$ cat config.mk
export PLATFORM = ihp-sg13g2
export DESIGN_NAME = nios_system_avalon_st_packet_arbiter
export DESIGN_NICKNAME = d
export VERILOG_FILES = /design/src/rtl/nios_system_avalon_st_packet_arbiter.sv
export SDC_FILE = /design/constraint.sdc
export NUM_CORES = 1
export LEC_CHECK = 0
export ABC_AREA = 1
export BUFFER_PORTS_ARGS = -buffer_cell sg13g2_buf_4
export CORE_MARGIN = 18
export CORE_UTILIZATION = 49
export DETAILED_ROUTE_END_ITERATION = 12
export GPL_ROUTABILITY_DRIVEN = 0
export GPL_TIMING_DRIVEN = 0
export PLACE_DENSITY = 0.89
export SETUP_SLACK_MARGIN = 0.02
export SYNTH_ARGS = -nofsm -noshare
export SYNTH_HDL_FRONTEND = slang
export SYNTH_SLANG_ARGS = --single-unit
export TNS_END_PERCENT = 10
$ cat constraint.sdc
create_clock -name clk -period 2.5 [get_ports clk]
set_input_delay 0.5 -clock clk [delete_from_list [all_inputs] [get_ports clk]]
set_output_delay 0.5 -clock clk [all_outputs]
set_load 0.02 [all_outputs]
$ cat src/rtl/nios_system_avalon_st_packet_arbiter.sv
// -----------------------------------------------------------------------------
// nios_system_avalon_st_packet_arbiter
//
// Merges four Avalon-ST sources onto one output stream. Whole packets are kept
// together, and the sources take turns in round-robin order. The output is a
// single register stage that gives one cycle of latency.
//
// Optional feature macro: AVST_ARB_PROTOCOL_CHECK_EN
//   When it is defined, proto_err is a sticky flag. It sets when a non-SOP beat
//   is accepted in IDLE, or when an SOP beat is accepted in PKT.
//   When it is undefined, proto_err is tied to 0 and no check logic is built.
//
// Ports
//   clk                in   sole clock; all state updates on the rising edge
//   reset              in   synchronous, active-high reset
//   in_valid[3:0]      in   per-source beat valid
//   in_ready[3:0]      out  per-source ready (only the selected source)
//   in_data            in   source i at [i*DATA_W +: DATA_W]
//   in_error           in   source i at [i*ERR_W +: ERR_W]
//   in_startofpacket   in   per-source SOP
//   in_endofpacket     in   per-source EOP
//   out_ready          in   downstream ready
//   out_valid          out  registered beat valid
//   out_data           out  registered beat data
//   out_channel[1:0]   out  index of the source that produced the beat
//   out_error          out  registered beat error
//   out_startofpacket  out  registered SOP
//   out_endofpacket    out  registered EOP
//   busy               out  high while a packet holds the lock (state PKT)
//   proto_err          out  sticky protocol-violation flag
// -----------------------------------------------------------------------------
module nios_system_avalon_st_packet_arbiter #(
  parameter int DATA_W = 32,
  parameter int ERR_W  = 6
) (
  input  logic                clk,
  input  logic                reset,
  input  logic [3:0]          in_valid,
  output logic [3:0]          in_ready,
  input  logic [4*DATA_W-1:0] in_data,
  input  logic [4*ERR_W-1:0]  in_error,
  input  logic [3:0]          in_startofpacket,
  input  logic [3:0]          in_endofpacket,
  input  logic                out_ready,
  output logic                out_valid,
  output logic [DATA_W-1:0]   out_data,
  output logic [1:0]          out_channel,
  output logic [ERR_W-1:0]    out_error,
  output logic                out_startofpacket,
  output logic                out_endofpacket,
  output logic                busy,
  output logic                proto_err
);

  typedef enum logic [0:0] {
    IDLE = 1'b0,
    PKT  = 1'b1
  } state_t;

  state_t             state_r;
  state_t             state_nxt_s;
  logic [1:0]         last_grant_r;
  logic [1:0]         last_grant_nxt_s;
  logic [1:0]         lock_r;
  logic [1:0]         lock_nxt_s;

  logic [1:0]         rr_sel_s;
  logic               rr_found_s;
  logic [1:0]         sel_s;
  logic               sel_ok_s;
  logic               stage_free_s;
  logic               accept_s;
  logic               beat_sop_s;
  logic               beat_eop_s;

  logic               out_valid_r;
  logic [DATA_W-1:0]  out_data_r;
  logic [1:0]         out_channel_r;
  logic [ERR_W-1:0]   out_error_r;
  logic               out_sop_r;
  logic               out_eop_r;

  // The output register can take a new beat when it is empty or being drained.
  assign stage_free_s = !out_valid_r || out_ready;

  // Round-robin scan. The loop walks the candidates from lowest to highest
  // priority, so the last valid candidate written is the first one in scan
  // order (last_grant+1 upward, with wrap).
  always_comb begin
    logic [1:0] cand;
    rr_sel_s   = 2'd0;
    rr_found_s = 1'b0;
    cand       = 2'd0;
    for (int k = 4; k >= 1; k--) begin
      cand = last_grant_r + 2'(k);
      if (in_valid[cand]) begin
        rr_sel_s   = cand;
        rr_found_s = 1'b1;
      end else begin
        rr_sel_s   = rr_sel_s;
        rr_found_s = rr_found_s;
      end
    end
  end

  // Source selection. In IDLE the round-robin winner is selected. In PKT the
  // locked source is selected even while its valid is low, so the lock holds.
  always_comb begin
    sel_s    = rr_sel_s;
    sel_ok_s = 1'b0;
    case (state_r)
      IDLE: begin
        sel_s    = rr_sel_s;
        sel_ok_s = rr_found_s;
      end
      PKT: begin
        sel_s    = lock_r;
        sel_ok_s = 1'b1;
      end
      default: begin
        sel_s    = rr_sel_s;
        sel_ok_s = 1'b0;
      end
    endcase
  end

  // One-hot ready for the selected source. It is held low during reset and
  // while the output stage is stalled.
  always_comb begin
    in_ready = 4'b0000;
    if (!reset && stage_free_s && sel_ok_s) begin
      in_ready[sel_s] = 1'b1;
    end else begin
      in_ready = 4'b0000;
    end
  end

  assign accept_s   = |(in_valid & in_ready);
  assign beat_sop_s = in_startofpacket[sel_s];
  assign beat_eop_s = in_endofpacket[sel_s];

  // Grant FSM next state. A non-SOP beat in IDLE passes through and leaves
  // both the state and the grant history unchanged.
  always_comb begin
    state_nxt_s      = state_r;
    last_grant_nxt_s = last_grant_r;
    lock_nxt_s       = lock_r;
    if (accept_s) begin
      case (state_r)
        IDLE: begin
          if (beat_sop_s && !beat_eop_s) begin
            state_nxt_s = PKT;
            lock_nxt_s  = sel_s;
          end else if (beat_sop_s && beat_eop_s) begin
            last_grant_nxt_s = sel_s;
          end else begin
            state_nxt_s = IDLE;
          end
        end
        PKT: begin
          if (beat_eop_s) begin
            state_nxt_s      = IDLE;
            last_grant_nxt_s = lock_r;
          end else begin
            state_nxt_s = PKT;
          end
        end
        default: begin
          state_nxt_s = IDLE;
        end
      endcase
    end else begin
      state_nxt_s = state_r;
    end
  end

  // Grant FSM state register. Reset makes source 0 the first winner.
  always_ff @(posedge clk) begin
    if (reset) begin
      state_r      <= IDLE;
      last_grant_r <= 2'd3;
      lock_r       <= 2'd0;
    end else begin
      state_r      <= state_nxt_s;
      last_grant_r <= last_grant_nxt_s;
      lock_r       <= lock_nxt_s;
    end
  end

  // Output stage register. It loads an accepted beat, empties when it is
  // free and no beat is accepted, and holds while it is stalled.
  always_ff @(posedge clk) begin
    if (reset) begin
      out_valid_r   <= 1'b0;
      out_data_r    <= '0;
      out_channel_r <= 2'd0;
      out_error_r   <= '0;
      out_sop_r     <= 1'b0;
      out_eop_r     <= 1'b0;
    end else if (stage_free_s) begin
      if (accept_s) begin
        out_valid_r   <= 1'b1;
        out_data_r    <= in_data[sel_s*DATA_W +: DATA_W];
        out_channel_r <= sel_s;
        out_error_r   <= in_error[sel_s*ERR_W +: ERR_W];
        out_sop_r     <= beat_sop_s;
        out_eop_r     <= beat_eop_s;
      end else begin
        out_valid_r   <= 1'b0;
      end
    end
  end

  assign out_valid         = out_valid_r;
  assign out_data          = out_data_r;
  assign out_channel       = out_channel_r;
  assign out_error         = out_error_r;
  assign out_startofpacket = out_sop_r;
  assign out_endofpacket   = out_eop_r;
  assign busy              = (state_r == PKT);

`ifdef AVST_ARB_PROTOCOL_CHECK_EN
  logic proto_err_r;

  // Sticky violation flag. It sets on an SOP-less packet start, or on an SOP
  // that arrives inside a locked packet, and it clears only on reset.
  always_ff @(posedge clk) begin
    if (reset) begin
      proto_err_r <= 1'b0;
    end else if (accept_s && (((state_r == IDLE) && !beat_sop_s) ||
                              ((state_r == PKT) && beat_sop_s))) begin
      proto_err_r <= 1'b1;
    end
  end

  assign proto_err = proto_err_r;
`else
  assign proto_err = 1'b0;
`endif

endmodule

After elaboration in Yosys (flattened, before gate mapping) --
Cells that the tools add are included.
Word-level totals: logic and storage cells 72, output and inout bits 49, register bits 48
Operators by class: mux-type cells 33, equal/unequal tests 3, $add $sub $neg 3, shift-type cells 2, multipliers 1, reductions and logical operators 13, bitwise gates (word level) 2, magnitude comparators 6
Operators with widths (count):
- $shiftx A128 B8 Y32 | 1
- $shiftx A24 B6 Y6 | 1
- $lt A2 B3 Y1 const B | 5
- $mux W1 | 14
- $mux W2 | 7
- $bmux W1 S2 | 6
- $pmux W2 S2 | 2
- $logic_and A1 B1 Y1 | 5
- $add A2 B2 Y2 const B | 2
- $and A4 B4 Y4 | 1
- $mul A2 B2 Y4 const B | 1
- $mux W4 | 1
- $ne A2 B2 Y1 const B | 2
- $pmux W1 S2 | 2
- $reduce_and A4 Y1 | 1
- $reduce_or A4 Y1 | 1
- $logic_not A1 Y1 | 3
- $reduce_and A3 Y1 | 1
- $add A2 B1 Y2 const B | 1
- $demux W1 S2 | 1
- $ge A2 B1 Y1 const B | 1
- $ne A2 B1 Y1 const B | 1
- $reduce_and A2 Y1 | 1
- $logic_or A1 B1 Y1 | 1
- $not A1 Y1 | 1

Depth between registers and ports, before layout --
Gate-level depths: netlist (run 1).
depth after elaboration 15, depth in mapped cells 18

Worst setup path before layout (run 1) --
OpenSTA, ideal clock, no wires.
path kind input -> output, start input port in_valid[2], end output port in_ready[3], buffers on the path 1, required time 2.000 ns, path slack 0.495 ns, data arrival time 1.505 ns, stages 12, cells stage by stage inv_1 nand2_1 nand2_1 and2_1 inv_1 nand2_1 nand2_1 nand3_1 nand2_2 nand2_2 buf_1 nor2_1
On the way: word-level cells in the longest chain between the ends 12, elaborated cells on any way between the ends 25, those cells by class order compare: 2; mux: 21; reduce/logical: 2
RTL lines:
- start, declared | line 38 | input logic [3:0] in_valid,
- $bmux W1 S2 | line 96 | if (in_valid[cand]) begin
- $mux W1 (implied by the code) | line 96
- $mux W2 (4 in series) | line 96
- $pmux W2 S2 | line 111 | case (state_r)
- $lt A2 B3 Y1 (implied by the code) or $ge A2 B1 Y1 (tied branches) | line 132 | in_ready[sel_s] = 1'b1;
- $logic_and A1 B1 Y1 (implied by the code) | line 132
- $mux W1 (implied by the code) | line 132
- $demux W1 S2 | line 132
- $mux W4 (*) | line 131 | if (!reset && stage_free_s && sel_ok_s) begin
- end, declared | line 39 | output logic [3:0] in_ready,
Every way passes the cells marked *; elsewhere a longest branch is shown, timed or not. The select of a mux whose other input is x is not followed.

Worst setup path after layout (run 1) --
start register last_grant_r[0], end register out_data_r[14] (netlist: out_data[14])
On the way: word-level cells in the longest chain between the ends 15, elaborated cells on any way between the ends 32, those cells by class add/sub: 3; order compare: 2; shift: 1; mux: 21; bitwise: 1; reduce/logical: 4
RTL lines:
- start, declared | line 62 | logic [1:0] last_grant_r;
- start signal, assigned | line 185 | last_grant_r <= last_grant_nxt_s;
- $add A2 B2 Y2 or $bmux W1 S2 (tied branches) | line 95, 96
- $bmux W1 S2 or $mux W1 (tied branches) | line 96
- $mux W1 (implied by the code) or $mux W2 (tied branches) | line 96
- $mux W2 (3 in series) | line 96
- $pmux W2 S2 | line 111
- $lt A2 B3 Y1 (implied by the code) or $ge A2 B1 Y1 (tied branches) | line 132
- $logic_and A1 B1 Y1 (implied by the code) | line 132
- $mux W1 (implied by the code) | line 132
- $demux W1 S2 | line 132
- $mux W4 | line 131
- $and A4 B4 Y4 | line 138 | assign accept_s = |(in_valid & in_ready);
- $reduce_or A4 Y1 | line 138
- $reduce_and A2 Y1 (no line)
- end signal, assigned | line 203 | out_data_r <= in_data[sel_s*DATA_W +: DATA_W];
- end, declared | line 77 | logic [DATA_W-1:0] out_data_r;
Parallel ways exist; a longest one is shown, timed or not. The select of a mux whose other input is x is not followed. A chain may end at the register's enable or synchronous reset.

==> report_table.html, run 1 <==
<table>
<tr><th>Metric</th><th>Value</th></tr>
<tr><th colspan="2">Timing</th></tr>
<tr><td>Minimum clock period</td><td>2.38 ns</td></tr>
<tr><td>Max Transition Viols Final</td><td>0</td></tr>
<tr><td>Number of max-fanout violations in the final report</td><td>0</td></tr>
<tr><td>Worst-margin pin slew</td><td>roughly 0.24 ns</td></tr>
<tr><td>Final setup skew</td><td>0.00522 ns</td></tr>
<tr><td>Final worst path period share</td><td>0.953</td></tr>
<tr><td>RSZ-0062 raised after global routing</td><td>yes</td></tr>
<tr><td>FMAX</td><td>420 MHz</td></tr>
<tr><td>Worst rel slew slack</td><td>0.905</td></tr>
<tr><td>Number of hold violations in the final report</td><td>0</td></tr>
<tr><td>Count of endpoints failing setup in the final report</td><td>0</td></tr>
<tr><th colspan="2">Setup path</th></tr>
<tr><td>Kind of start point of the critical path</td><td>register</td></tr>
<tr><td>Number of cells on the worst reg-to-reg path</td><td>18</td></tr>
<tr><td>Launch instance of the worst register-to-register path</td><td>last_grant_r[0]</td></tr>
<tr><td>Crit path launch</td><td>last_grant_r[0]</td></tr>
<tr><td>CP endpoint</td><td>out_data[14]</td></tr>
<tr><td>Worst reg2reg path endpoint</td><td>out_data[14]</td></tr>
<tr><td>Peak fanout along the critical path</td><td>8</td></tr>
<tr><td>Critical Path RT</td><td>2.61 ns</td></tr>
<tr><td>Flop-to-flop setup slack</td><td>approximately 0.12 ns</td></tr>
<tr><td>Startpoint-to-endpoint class of the critical path</td><td>reg2reg</td></tr>
<tr><td>Kind of end point of the critical path</td><td>register</td></tr>
<tr><td>Arrival @ worst endpoint</td><td>2.49 ns</td></tr>
<tr><th colspan="2">Routing</th></tr>
<tr><td>Metal3 WL</td><td>9.51 mm</td></tr>
<tr><td>Via count</td><td>4,184</td></tr>
<tr><td>Detailed-route wire length</td><td>20.8 mm</td></tr>
<tr><td>Number of violations reported at the end of detailed-routing iteration 0</td><td>about 360</td></tr>
<tr><td>Metal4 wirelength from detailed routing</td><td>between 1 and 1.5 mm</td></tr>
<tr><td>Final ANT Viol Nets</td><td>0</td></tr>
<tr><td>Final routed DRC violation total</td><td>0</td></tr>
<tr><td>Number of iterations in the first detailed-routing pass</td><td>4</td></tr>
<tr><td>Metal2 wire length</td><td>9.98 mm</td></tr>
<tr><td>WL per Instance</td><td>28.5 um</td></tr>
<tr><td>Post-detailed-route via-to-cell ratio</td><td>5.75</td></tr>
<tr><th colspan="2">Clock network</th></tr>
<tr><td>Buffers from clock root to sink, at most</td><td>2</td></tr>
<tr><td>Cell at the root of the clock tree</td><td>sg13g2_buf_4</td></tr>
<tr><td>Clock slew at reported path FFs</td><td>0.05 ns</td></tr>
<tr><td>Number of buffers created by CTS</td><td>9</td></tr>
<tr><td>TritonCTS clock tree</td><td>built</td></tr>
<tr><td>Clock latency reported for the late side of the worst-skew pair</td><td>0.23 ns</td></tr>
<tr><td>CTS HTree Levels</td><td>3</td></tr>
<tr><td>Count of hold-fix buffers inserted at cts</td><td>0</td></tr>
<tr><td>Clock sink total</td><td>48</td></tr>
<tr><th colspan="2">Yosys</th></tr>
<tr><td>Fraction of the yosys area taken by sequential cells</td><td>0.412</td></tr>
<tr><td>Yosys reg bits</td><td>48</td></tr>
<tr><td>Fraction of the mapped netlist area in simple logic gates</td><td>0.199</td></tr>
<tr><td>Fraction of synthesized cell area in xor and xnor cells</td><td>0.00509</td></tr>
<tr><td>Portion of netlist area occupied by mux cells</td><td>0</td></tr>
<tr><td>Main synth FF type</td><td>sg13g2_dfrbpq_1</td></tr>
<tr><td>Top cells by area, synth</td><td>sg13g2_dfrbpq_1 41%, sg13g2_o21ai_1 9.7%, sg13g2_a21oi_1 7.3%, sg13g2_nand2_1 7.3%, sg13g2_a221oi_1 5.9%</td></tr>
<tr><td>Compound-gate portion of the synthesized area</td><td>0.285</td></tr>
<tr><td>Most numerous cell in the Yosys netlist</td><td>sg13g2_o21ai_1</td></tr>
<tr><td>Mean instance size in the synthesized netlist</td><td>13.5 um^2</td></tr>
<tr><td>Share of Yosys cell area claimed by the top area cell type</td><td>0.412</td></tr>
<tr><td>Warning count from the yosys run</td><td>1</td></tr>
<tr><td>Main combinational cell family by area after synthesis</td><td>compound AO/OA/AOI/OAI gates</td></tr>
<tr><td>Yosys cell types</td><td>28</td></tr>
<tr><td>Most frequent cells after synthesis</td><td>61 x sg13g2_o21ai_1, 57 x sg13g2_nand2_1, 48 x sg13g2_dfrbpq_1</td></tr>
<tr><td>Total standard cell area after synthesis</td><td>between 5000 and 6000 um^2</td></tr>
<tr><td>Cell count after synthesis</td><td>421</td></tr>
<tr><td>Post-synthesis cell type with the largest combined area</td><td>sg13g2_dfrbpq_1</td></tr>
<tr><th colspan="2">Global route</th></tr>
<tr><td>Via count of the first global-routing pass</td><td>4,167</td></tr>
<tr><td>Maximum number of pins on one net before global-route repair</td><td>9</td></tr>
<tr><td>Total congestion overflow</td><td>0</td></tr>
<tr><td>Total global-route track usage</td><td>0.133</td></tr>
<tr><td>Wire length of the first global-routing pass</td><td>29.7 mm</td></tr>
<tr><td>Antenna violations before repair</td><td>0</td></tr>
<tr><th colspan="2">Floorplan</th></tr>
<tr><td>Row count</td><td>28</td></tr>
<tr><td>Die Footprint</td><td>20,700 um^2</td></tr>
<tr><td>Starting utilization of the core area</td><td>0.501</td></tr>
<tr><td>Core area</td><td>11,400 um^2</td></tr>
<tr><td>Vert. Die Dim</td><td>144 um</td></tr>
<tr><td>Well tap count</td><td>0</td></tr>
<tr><td>Horizontal die dimension</td><td>144 um</td></tr>
<tr><td>I/O pin count</td><td>216</td></tr>
<tr><th colspan="2">Job</th></tr>
<tr><td>Number of maximum-capacitance constraint violations</td><td>0</td></tr>
<tr><th colspan="2">Outcome</th></tr>
<tr><td>Outcome</td><td>finished clean</td></tr>
<tr><th colspan="2">Hold path</th></tr>
<tr><td>Type of the most critical hold path</td><td>reg2reg</td></tr>
<tr><th colspan="2">Final layout</th></tr>
<tr><td>Diodes inserted</td><td>0</td></tr>
<tr><td>Area Overhead vs Synth</td><td>67.7%</td></tr>
<tr><td>Nets@finish</td><td>897</td></tr>
<tr><td>Share of final-layout standard cells stronger than drive strength 1</td><td>0.348</td></tr>
<tr><td>Core Util, Final</td><td>0.840</td></tr>
<tr><td>Finished Cell Area</td><td>9560 um^2</td></tr>
<tr><th colspan="2">Placed design</th></tr>
<tr><td>Cell area reported after detailed placement</td><td>between 9000 and 10,000 um^2</td></tr>
<tr><td>Buffers added on ports</td><td>approximately 210</td></tr>
<tr><td>Final HPWL from detailed placement</td><td>17.9 mm</td></tr>
</table>
[routing by layer]
layer | vias to the layer above | share of wire | global-route usage
Metal5 | - | 0.0013 | 0
Metal4 | 2 | 0.059 | 0.00409
Metal3 | 208 | 0.46 | 0.223
Metal2 | 1908 | 0.48 | 0.318
Metal1 | 2066 | - | -
[through the flow]
stage	std cells	setup TNS [ns]	setup slack (ns)	hold WS, ns
2_1_floorplan	468	0	0.495	0.325
3_3_place_gp	681	0	0.175	0.280
3_5_place_dp	711	-0.502	-0.0436	0.288
4_1_cts	720	0	0.0371	0.301
5_1_grt	728	-0.0629	-0.0243	0.336
6_report	728	0	0.117	0.307
[kinds of logic after synthesis]
logic type,Yosys count
and+or+nand+nor,138
buffers and inverters,72
DFF,48
xor gates and xnor gates,2
other,2
AOI/OAI and AO/OA,159
[state kept, by name (all words and copies together) (netlist names)]
name               cells
lock_r                 2
busy                   1
out_channel            2
out_startofpacket      1
out_endofpacket        1
out_data              32
last_grant_r           2
out_valid              1
out_error              6
[layout make-up]
type | instances | area [um^2]
Timing Repair Buffer | 251 | 3390
Multi-Input combinational cell | 299 | 2790
Sequential cell | 48 | 2350
Fill cell | 463 | 1820
Tie cell | 49 | 356
Buffer | 29 | 307
Inverter | 43 | 243
Clock buffer | 9 | 131
[cell usage in the layout (no fill, tap or decap), drive strengths merged]
master / count
tielo: 1
xor2: 1
nand4: 2
nor2: 22
buf: 289
nand2b: 3
a21oi: 47
nand2: 62
or2: 1
inv: 43
nor2b: 18
tiehi: 48
xnor2: 1
dfrbpq: 48
nor3: 4
and2: 13
a221oi: 23
a22oi: 28
o21ai: 61
nand3: 13
[how the worst min path moves through the flow]
stage / start / to / slack [ns] / depth (start not counted)
after floorplan: out_error[1] / out_error[1] / 0.33 / 2
after global placement: out_error[1] / out_error[1] / 0.28 / 2
after CTS: out_error[1] / out_error[1] / 0.30 / 2
after global routing: out_data[30] / out_data[30] / 0.34 / 2
after detailed placement: out_error[1] / out_error[1] / 0.29 / 2
final: out_error[1] / out_error[1] / 0.31 / 2
[timing repair]
| item | 4_1_cts | 5_1_grt |
|---|---|---|
| setup buffers | 0 | 8 |
| setup endpoints to repair | 1 | 46 |
| resized for setup | 1 | 4 |
| pin swaps | 0 | 2 |
[worst max-delay path: stages, from the launching register on]
cell,delay [ns]
sg13g2_dfrbpq_1,0.21
sg13g2_buf_8,0.09
sg13g2_buf_2,0.12
sg13g2_nand2_1,0.09
sg13g2_nand2_2,0.07
sg13g2_nand2b_1,0.09
sg13g2_nand2_1,0.05
sg13g2_nand2_1,0.08
sg13g2_nand3_1,0.08
sg13g2_nand3_1,0.17
sg13g2_nand2_2,0.10
sg13g2_nand2_2,0.13
sg13g2_inv_2,0.07
sg13g2_buf_1,0.22
sg13g2_buf_1,0.17
sg13g2_buf_1,0.21
sg13g2_a22oi_1,0.10
sg13g2_and2_1,0.12
sg13g2_a21oi_1,0.08
Power of run 1 is left out: the tool's default activity adds up to more than one toggle a clock period on the data nets, which glitch-free logic cannot reach.
==> run 2: changes to the inputs <==
==> constraint.sdc (replaced) <==
create_clock -name clk -period 2.5 [get_ports clk]
set_input_delay 0.375 -clock clk [delete_from_list [all_inputs] [get_ports clk]]
set_output_delay 0.375 -clock clk [all_outputs]
set_load 0.02 [all_outputs]
==> run 2 against run 1 <==
  * Routed wire length rose by 0.23%
  * Final cell count fell by 0.41%
  * Sequential share of layout area barely moved
  * Non-clock buffer count fell by 3
  * Global-route usage barely moved
  * Sequential cell count did not move
  * Critical path depth did not move
  * Via count barely moved
  * Final area fell by 0.19%
  * Die area did not move
  * Register-to-register slack improved by 0.09 ns
  * Utilization fell by 0.16 points
==> report_table.html, run 2 (synthesis gave the netlist of run 1 again) <==
<table>
<tr><th>Metric</th><th>Value</th></tr>
<tr><th colspan="2">Outcome</th></tr>
<tr><td>Outcome</td><td>finished clean</td></tr>
<tr><th colspan="2">Clock network</th></tr>
<tr><td>Buffers from clock root to sink, at most</td><td>2</td></tr>
<tr><td>CTS HTree Levels</td><td>3</td></tr>
<tr><td>Clock latency reported for the late side of the worst-skew pair</td><td>0.23 ns</td></tr>
<tr><td>Clock slew at reported path FFs</td><td>0.05 ns</td></tr>
<tr><td>TritonCTS clock tree</td><td>built</td></tr>
<tr><td>Count of hold-fix buffers inserted at cts</td><td>0</td></tr>
<tr><td>Number of buffers created by CTS</td><td>9</td></tr>
<tr><td>Clock sink total</td><td>48</td></tr>
<tr><td>Cell at the root of the clock tree</td><td>sg13g2_buf_4</td></tr>
<tr><th colspan="2">Floorplan</th></tr>
<tr><td>Die Footprint</td><td>20,700 um^2</td></tr>
<tr><td>Horizontal die dimension</td><td>approximately 140 um</td></tr>
<tr><td>Row count</td><td>28</td></tr>
<tr><td>Core area</td><td>11,400 um^2</td></tr>
<tr><td>Well tap count</td><td>0</td></tr>
<tr><td>Starting utilization of the core area</td><td>0.501</td></tr>
<tr><td>Vert. Die Dim</td><td>around 140 um</td></tr>
<tr><td>I/O pin count</td><td>216</td></tr>
<tr><th colspan="2">Final layout</th></tr>
<tr><td>Filler cells</td><td>472</td></tr>
<tr><td>Area Overhead vs Synth</td><td>67.3%</td></tr>
<tr><td>Share of final-layout standard cells stronger than drive strength 1</td><td>0.356</td></tr>
<tr><td>Core Util, Final</td><td>0.839</td></tr>
<tr><td>Highest-count cells in the layout ignoring fill and taps</td><td>223 x sg13g2_buf_4, 61 x sg13g2_o21ai_1, 57 x sg13g2_nand2_1</td></tr>
<tr><td>Nets@finish</td><td>894</td></tr>
<tr><td>Max FFs per register</td><td>32</td></tr>
<tr><td>Most common cell after layout, fill and taps aside</td><td>sg13g2_buf_4</td></tr>
<tr><td>Diodes inserted</td><td>0</td></tr>
<tr><td>Count of non-filler cells in the finished layout</td><td>725</td></tr>
<tr><th colspan="2">Timing</th></tr>
<tr><td>Worst rel slew slack</td><td>0.909</td></tr>
<tr><td>FMAX</td><td>roughly 440 MHz</td></tr>
<tr><td>Number of max-fanout violations in the final report</td><td>0</td></tr>
<tr><td>RSZ-0062 raised after global routing</td><td>no</td></tr>
<tr><td>Final setup skew</td><td>0.00547 ns</td></tr>
<tr><td>Final worst path period share</td><td>0.918</td></tr>
<tr><td>Aggregate negative setup slack</td><td>0 ns</td></tr>
<tr><td>Number of hold violations in the final report</td><td>0</td></tr>
<tr><td>Count of endpoints failing setup in the final report</td><td>0</td></tr>
<tr><td>Minimum clock period</td><td>2.30 ns</td></tr>
<tr><td>Worst-margin pin slew</td><td>approximately 0.23 ns</td></tr>
<tr><td>Max Transition Viols Final</td><td>0</td></tr>
<tr><th colspan="2">Routing</th></tr>
<tr><td>Number of iterations in the first detailed-routing pass</td><td>4</td></tr>
<tr><td>Final routed DRC violation total</td><td>0</td></tr>
<tr><td>Post-detailed-route via-to-cell ratio</td><td>around 5.8</td></tr>
<tr><td>WL per Instance</td><td>28.7 um</td></tr>
<tr><td>Metal3 WL</td><td>9.59 mm</td></tr>
<tr><td>Metal4 wirelength from detailed routing</td><td>1.07 mm</td></tr>
<tr><td>Detailed-route wire length</td><td>around 21 mm</td></tr>
<tr><td>Via count</td><td>4,183</td></tr>
<tr><td>Final ANT Viol Nets</td><td>0</td></tr>
<tr><td>Metal2 wire length</td><td>around 10 mm</td></tr>
<tr><td>Number of violations reported at the end of detailed-routing iteration 0</td><td>295</td></tr>
<tr><th colspan="2">Setup path</th></tr>
<tr><td>Worst reg2reg path endpoint</td><td>out_data[6]</td></tr>
<tr><td>Crit path max-delay family</td><td>simple AND/OR/NAND/NOR gates</td></tr>
<tr><td>Delay contributed by the slowest stage of the critical path</td><td>~0.21 ns</td></tr>
<tr><td>Kind of start point of the critical path</td><td>register</td></tr>
<tr><td>Startpoint-to-endpoint class of the critical path</td><td>reg2reg</td></tr>
<tr><td>Kind of end point of the critical path</td><td>register</td></tr>
<tr><td>Arrival @ worst endpoint</td><td>2.40 ns</td></tr>
<tr><td>Slowest stage cell, crit path</td><td>sg13g2_dfrbpq_1</td></tr>
<tr><td>Number of cells on the worst reg-to-reg path</td><td>18</td></tr>
<tr><td>Flop-to-flop setup slack</td><td>around 0.2 ns</td></tr>
<tr><td>Peak fanout along the critical path</td><td>8</td></tr>
<tr><td>Number of buffers and inverters on the critical path</td><td>6</td></tr>
<tr><td>Launch instance of the worst register-to-register path</td><td>last_grant_r[0]</td></tr>
<tr><td>Critical Path RT</td><td>2.61 ns</td></tr>
<tr><td>Cell Chain, Critical Path</td><td>buf_8, buf_2, nand2_1, nand2_2, nand2b_1, nand2_1, nand2_1, nand3_1, nand3_1, nand2_2, nand2_2, inv_2, buf_2, buf_1, buf_1, a22oi_1, and2_1, a21oi_1</td></tr>
<tr><th colspan="2">Hold path</th></tr>
<tr><td>Destination of the worst hold path</td><td>out_data[30]</td></tr>
<tr><td>Type of the most critical hold path</td><td>in2reg</td></tr>
<tr><td>WHS Path Cells</td><td>2</td></tr>
<tr><td>Worst Min Path Start</td><td>reset</td></tr>
<tr><th colspan="2">Global route</th></tr>
<tr><td>Antenna violations before repair</td><td>0</td></tr>
<tr><td>Total congestion overflow</td><td>0</td></tr>
<tr><td>Maximum number of pins on one net before global-route repair</td><td>9</td></tr>
<tr><td>Wire length of the first global-routing pass</td><td>29.7 mm</td></tr>
<tr><td>Via count of the first global-routing pass</td><td>4,162</td></tr>
<tr><td>Total global-route track usage</td><td>0.133</td></tr>
<tr><th colspan="2">Placed design</th></tr>
<tr><td>Instance count after placement with tap cells included</td><td>711</td></tr>
<tr><td>Buffers added on ports</td><td>213</td></tr>
<tr><td>Final HPWL from detailed placement</td><td>between 15 and 20 mm</td></tr>
<tr><th colspan="2">Job</th></tr>
<tr><td>Number of maximum-capacitance constraint violations</td><td>0</td></tr>
</table>
==> run 2: timing repair <==
item / CTS / global route
setup buffers: 0 / 5
setup endpoints to repair: 0 / 45
gates resized for setup: 0 / 9
hold endpoints to repair: 0 / 0
==> run 2: worst max path at each step <==
stage,startpoint,end,slack [ns],cells past startpoint
2_1_floorplan,in_valid[2],in_ready[3],0.74,12
3_3_place_gp,in_valid[2],in_ready[3],0.43,14
3_5_place_dp,last_grant_r[0],out_data[17],0.07,21
4_1_cts,last_grant_r[0],out_data[17],0.04,21
5_1_grt,last_grant_r[0],in_ready[3],0.03,15
6_report,last_grant_r[0],out_data[6],0.20,18
==> run 2: metal layers <==
layer | up-vias | part of all wire | GRT usage
Metal2 | 1943 | 0.49 | 0.318
Metal5 | - | 0.000096 | 0
Metal1 | 2057 | - | -
Metal3 | 181 | 0.46 | 0.223
Metal4 | 2 | 0.051 | 0.00409
==> run 2: layout make-up <==
class | instances | area [um^2] | share of cell area
Inverter | 43 | 243 | 0.0255
Timing Repair Buffer | 248 | 3370 | 0.353
Tie cell | 49 | 356 | 0.0373
Sequential cell | 48 | 2350 | 0.246
Clock buffer | 9 | 131 | 0.0137
Multi-Input combinational cell | 299 | 2790 | 0.292
Buffer | 29 | 307 | 0.0321
==> run 2: per-stage QoR <==
step	hold slack [ns]	area [um^2]	worst slack, ns
floorplan	0.325	6050	0.745
global placement	0.280	9140	0.425
detailed placement	0.288	9360	0.0666
CTS	0.301	9490	0.0371
global route	0.291	9550	0.0286
finish	0.305	9550	0.205
==> run 2: worst reg2reg max path, stage by stage (launching register included) <==
cell and delay [ns]:
sg13g2_dfrbpq_1 0.21, sg13g2_buf_8 0.09, sg13g2_buf_2 0.12, sg13g2_nand2_1 0.09
sg13g2_nand2_2 0.07, sg13g2_nand2b_1 0.09, sg13g2_nand2_1 0.05, sg13g2_nand2_1 0.08
sg13g2_nand3_1 0.07, sg13g2_nand3_1 0.16, sg13g2_nand2_2 0.12, sg13g2_nand2_2 0.14
sg13g2_inv_2 0.08, sg13g2_buf_2 0.16, sg13g2_buf_1 0.14, sg13g2_buf_1 0.20
sg13g2_a22oi_1 0.11, sg13g2_and2_1 0.12, sg13g2_a21oi_1 0.08
Power of run 2 is left out for the same reason.
==> run 3: changes to the inputs <==
--- a/config.mk
+++ b/config.mk
@@ -11,7 +11,6 @@
 export CORE_UTILIZATION = 49
 export DETAILED_ROUTE_END_ITERATION = 12
 export GPL_ROUTABILITY_DRIVEN = 0
-export GPL_TIMING_DRIVEN = 0
 export PLACE_DENSITY = 0.89
 export SETUP_SLACK_MARGIN = 0.02
 export SYNTH_ARGS = -nofsm -noshare
==> run 3 against run 2 <==
  * Critical path depth is 2 lower
  * Register-to-register slack hardly changed
  * Via count is 4.3% lower
  * Hold slack better by 0.0093 ns
  * Sequential share of layout area is 0.55 points higher
  * Worst setup slack worse by 0.0017 ns
  * Routed wire length is 7.0% lower
  * Non-clock buffer count is 14 lower
  * Sequential cell count stayed put
  * Critical endpoint is now out_data[27]
==> report_table.html, run 3 (synthesis gave the netlist of run 1 again) <==
<table>
<tr><th>Metric</th><th>Value</th></tr>
<tr><th colspan="2">Clock network</th></tr>
<tr><td>Clock sink total</td><td>48</td></tr>
<tr><td>CTS HTree Levels</td><td>3</td></tr>
<tr><td>Number of buffers created by CTS</td><td>9</td></tr>
<tr><td>Buffers from clock root to sink, at most</td><td>2</td></tr>
<tr><td>Clock latency reported for the late side of the worst-skew pair</td><td>0.23 ns</td></tr>
<tr><td>TritonCTS clock tree</td><td>built</td></tr>
<tr><td>Clock slew at reported path FFs</td><td>~0.040 ns</td></tr>
<tr><td>Cell at the root of the clock tree</td><td>sg13g2_buf_4</td></tr>
<tr><th colspan="2">Timing</th></tr>
<tr><td>Worst rel slew slack</td><td>0.903</td></tr>
<tr><td>Worst setup margin</td><td>0.203 ns</td></tr>
<tr><td>Final setup skew</td><td>0.00566 ns</td></tr>
<tr><td>Aggregate negative setup slack</td><td>0 ns</td></tr>
<tr><td>Number of max-fanout violations in the final report</td><td>0</td></tr>
<tr><td>RSZ-0062 raised after global routing</td><td>yes</td></tr>
<tr><td>FMAX</td><td>435 MHz</td></tr>
<tr><td>Max Transition Viols Final</td><td>0</td></tr>
<tr><td>Number of hold violations in the final report</td><td>0</td></tr>
<tr><td>Final worst path period share</td><td>0.919</td></tr>
<tr><td>Minimum clock period</td><td>approximately 2.3 ns</td></tr>
<tr><td>Worst-margin pin slew</td><td>0.242 ns</td></tr>
<tr><td>Count of endpoints failing setup in the final report</td><td>0</td></tr>
<tr><th colspan="2">Setup path</th></tr>
<tr><td>Startpoint-to-endpoint class of the critical path</td><td>reg2reg</td></tr>
<tr><td>Peak fanout along the critical path</td><td>8</td></tr>
<tr><td>Kind of start point of the critical path</td><td>register</td></tr>
<tr><td>Arrival @ worst endpoint</td><td>2.40 ns</td></tr>
<tr><td>Kind of end point of the critical path</td><td>register</td></tr>
<tr><td>Critical Path RT</td><td>2.61 ns</td></tr>
<tr><th colspan="2">Placed design</th></tr>
<tr><td>Minimum setup slack after placement</td><td>~0.26 ns</td></tr>
<tr><td>Final HPWL from detailed placement</td><td>approximately 17 mm</td></tr>
<tr><td>Buffers added on ports</td><td>214</td></tr>
<tr><td>Cell area reported after detailed placement</td><td>just over 9000 um^2</td></tr>
<tr><th colspan="2">Final layout</th></tr>
<tr><td>Diodes inserted</td><td>0</td></tr>
<tr><td>Most common cell after layout, fill and taps aside</td><td>sg13g2_buf_4</td></tr>
<tr><td>Max FFs per register</td><td>32</td></tr>
<tr><td>Area Overhead vs Synth</td><td>63.7%</td></tr>
<tr><td>Share of final-layout standard cells stronger than drive strength 1</td><td>0.338</td></tr>
<tr><td>Highest-count cells in the layout ignoring fill and taps</td><td>223 x sg13g2_buf_4, 61 x sg13g2_o21ai_1, 57 x sg13g2_nand2_1</td></tr>
<tr><td>Finished Cell Area</td><td>between 9000 and 10,000 um^2</td></tr>
<tr><td>Filler cells</td><td>489</td></tr>
<tr><td>Nets@finish</td><td>880</td></tr>
<tr><th colspan="2">Routing</th></tr>
<tr><td>Metal4 wirelength from detailed routing</td><td>about 1.1 mm</td></tr>
<tr><td>Post-detailed-route via-to-cell ratio</td><td>approximately 5.6</td></tr>
<tr><td>Detailed-route wire length</td><td>19.3 mm</td></tr>
<tr><td>Number of violations reported at the end of detailed-routing iteration 0</td><td>248</td></tr>
<tr><td>Final ANT Viol Nets</td><td>0</td></tr>
<tr><td>Final routed DRC violation total</td><td>0</td></tr>
<tr><td>Metal2 wire length</td><td>~9.7 mm</td></tr>
<tr><td>Number of iterations in the first detailed-routing pass</td><td>5</td></tr>
<tr><td>Via count</td><td>4,005</td></tr>
<tr><td>Metal3 WL</td><td>approximately 8.6 mm</td></tr>
<tr><td>WL per Instance</td><td>27.2 um</td></tr>
<tr><th colspan="2">Floorplan</th></tr>
<tr><td>Horizontal die dimension</td><td>144 um</td></tr>
<tr><td>Well tap count</td><td>0</td></tr>
<tr><td>Starting utilization of the core area</td><td>0.501</td></tr>
<tr><td>Core area</td><td>11,400 um^2</td></tr>
<tr><td>I/O pin count</td><td>216</td></tr>
<tr><td>Row count</td><td>28</td></tr>
<tr><td>Vert. Die Dim</td><td>roughly 140 um</td></tr>
<tr><td>Die Footprint</td><td>between 20,000 and 25,000 um^2</td></tr>
<tr><th colspan="2">Global route</th></tr>
<tr><td>Total global-route track usage</td><td>0.127</td></tr>
<tr><td>Maximum number of pins on one net before global-route repair</td><td>9</td></tr>
<tr><td>Antenna violations before repair</td><td>0</td></tr>
<tr><td>Total congestion overflow</td><td>0</td></tr>
<tr><td>Wire length of the first global-routing pass</td><td>28.6 mm</td></tr>
<tr><td>Via count of the first global-routing pass</td><td>around 4.1k</td></tr>
<tr><th colspan="2">Outcome</th></tr>
<tr><td>Outcome</td><td>finished clean</td></tr>
<tr><th colspan="2">Job</th></tr>
<tr><td>Number of maximum-capacitance constraint violations</td><td>0</td></tr>
<tr><th colspan="2">Hold path</th></tr>
<tr><td>Type of the most critical hold path</td><td>reg2reg</td></tr>
</table>
-- run 3: cell count changes in the layout (fill, tap and decap cells not counted), sizes merged --
cell / delta
buf: -14
-- run 3: worst max-delay path: stages, from the launching register on --
cell	delay, ns
sg13g2_dfrbpq_1	0.25
sg13g2_buf_1	0.17
sg13g2_xor2_1	0.20
sg13g2_nand2_1	0.09
sg13g2_nand2_1	0.04
sg13g2_nand2_1	0.08
sg13g2_nand2_1	0.05
sg13g2_nand2_1	0.07
sg13g2_nand3_1	0.08
sg13g2_nand3_1	0.22
sg13g2_inv_1	0.23
sg13g2_buf_2	0.20
sg13g2_buf_1	0.18
sg13g2_nand2_1	0.09
sg13g2_o21ai_1	0.06
sg13g2_a221oi_1	0.06
sg13g2_a21oi_1	0.09
-- run 3: path summary, 6_finish.rpt --
check                                startpoint            to  slack, ns  cells after the start
worst max register to register  last_grant_r[0]  out_data[27]       0.20                     16
worst min register to register      out_data[0]   out_data[0]       0.31                      2
worst min-delay path                out_data[0]   out_data[0]       0.31                      2
worst max-delay path            last_grant_r[0]  out_data[27]       0.20                     16
-- run 3: repair_timing --
action / 4_1_cts / 5_1_grt
endpoints found under the setup margin: 0 / 4
setup buffers: 0 / 4
hold buffers: 0 / 0
gates resized for setup: 0 / 1
-- run 3: metal layers --
metal,vias to the layer above,global-route usage,share of wire
Metal4,0,0.00182,0.055
Metal1,2031,-,-
Metal5,-,0,0
Metal3,169,0.201,0.45
Metal2,1805,0.318,0.50
-- run 3: layout make-up --
cell class | count | area [um^2] | share of cell area
flip-flops and latches | 48 | 2350 | 0.252
clock buffers | 9 | 131 | 0.0140
inverters | 43 | 243 | 0.0260
tie cells | 49 | 356 | 0.0381
multi-input cells | 299 | 2790 | 0.299
repair buffers | 263 | 3470 | 0.371
-- run 3: metrics by stage --
stage	cells	hold WS, ns	utilization
after floorplan	468	0.325	-
after CTS	707	0.313	0.818
after global placement	698	0.279	0.806
final	711	0.315	0.821
after global routing	711	0.331	0.821
after detailed placement	698	0.301	0.806
Power of run 3 is left out for the same reason.
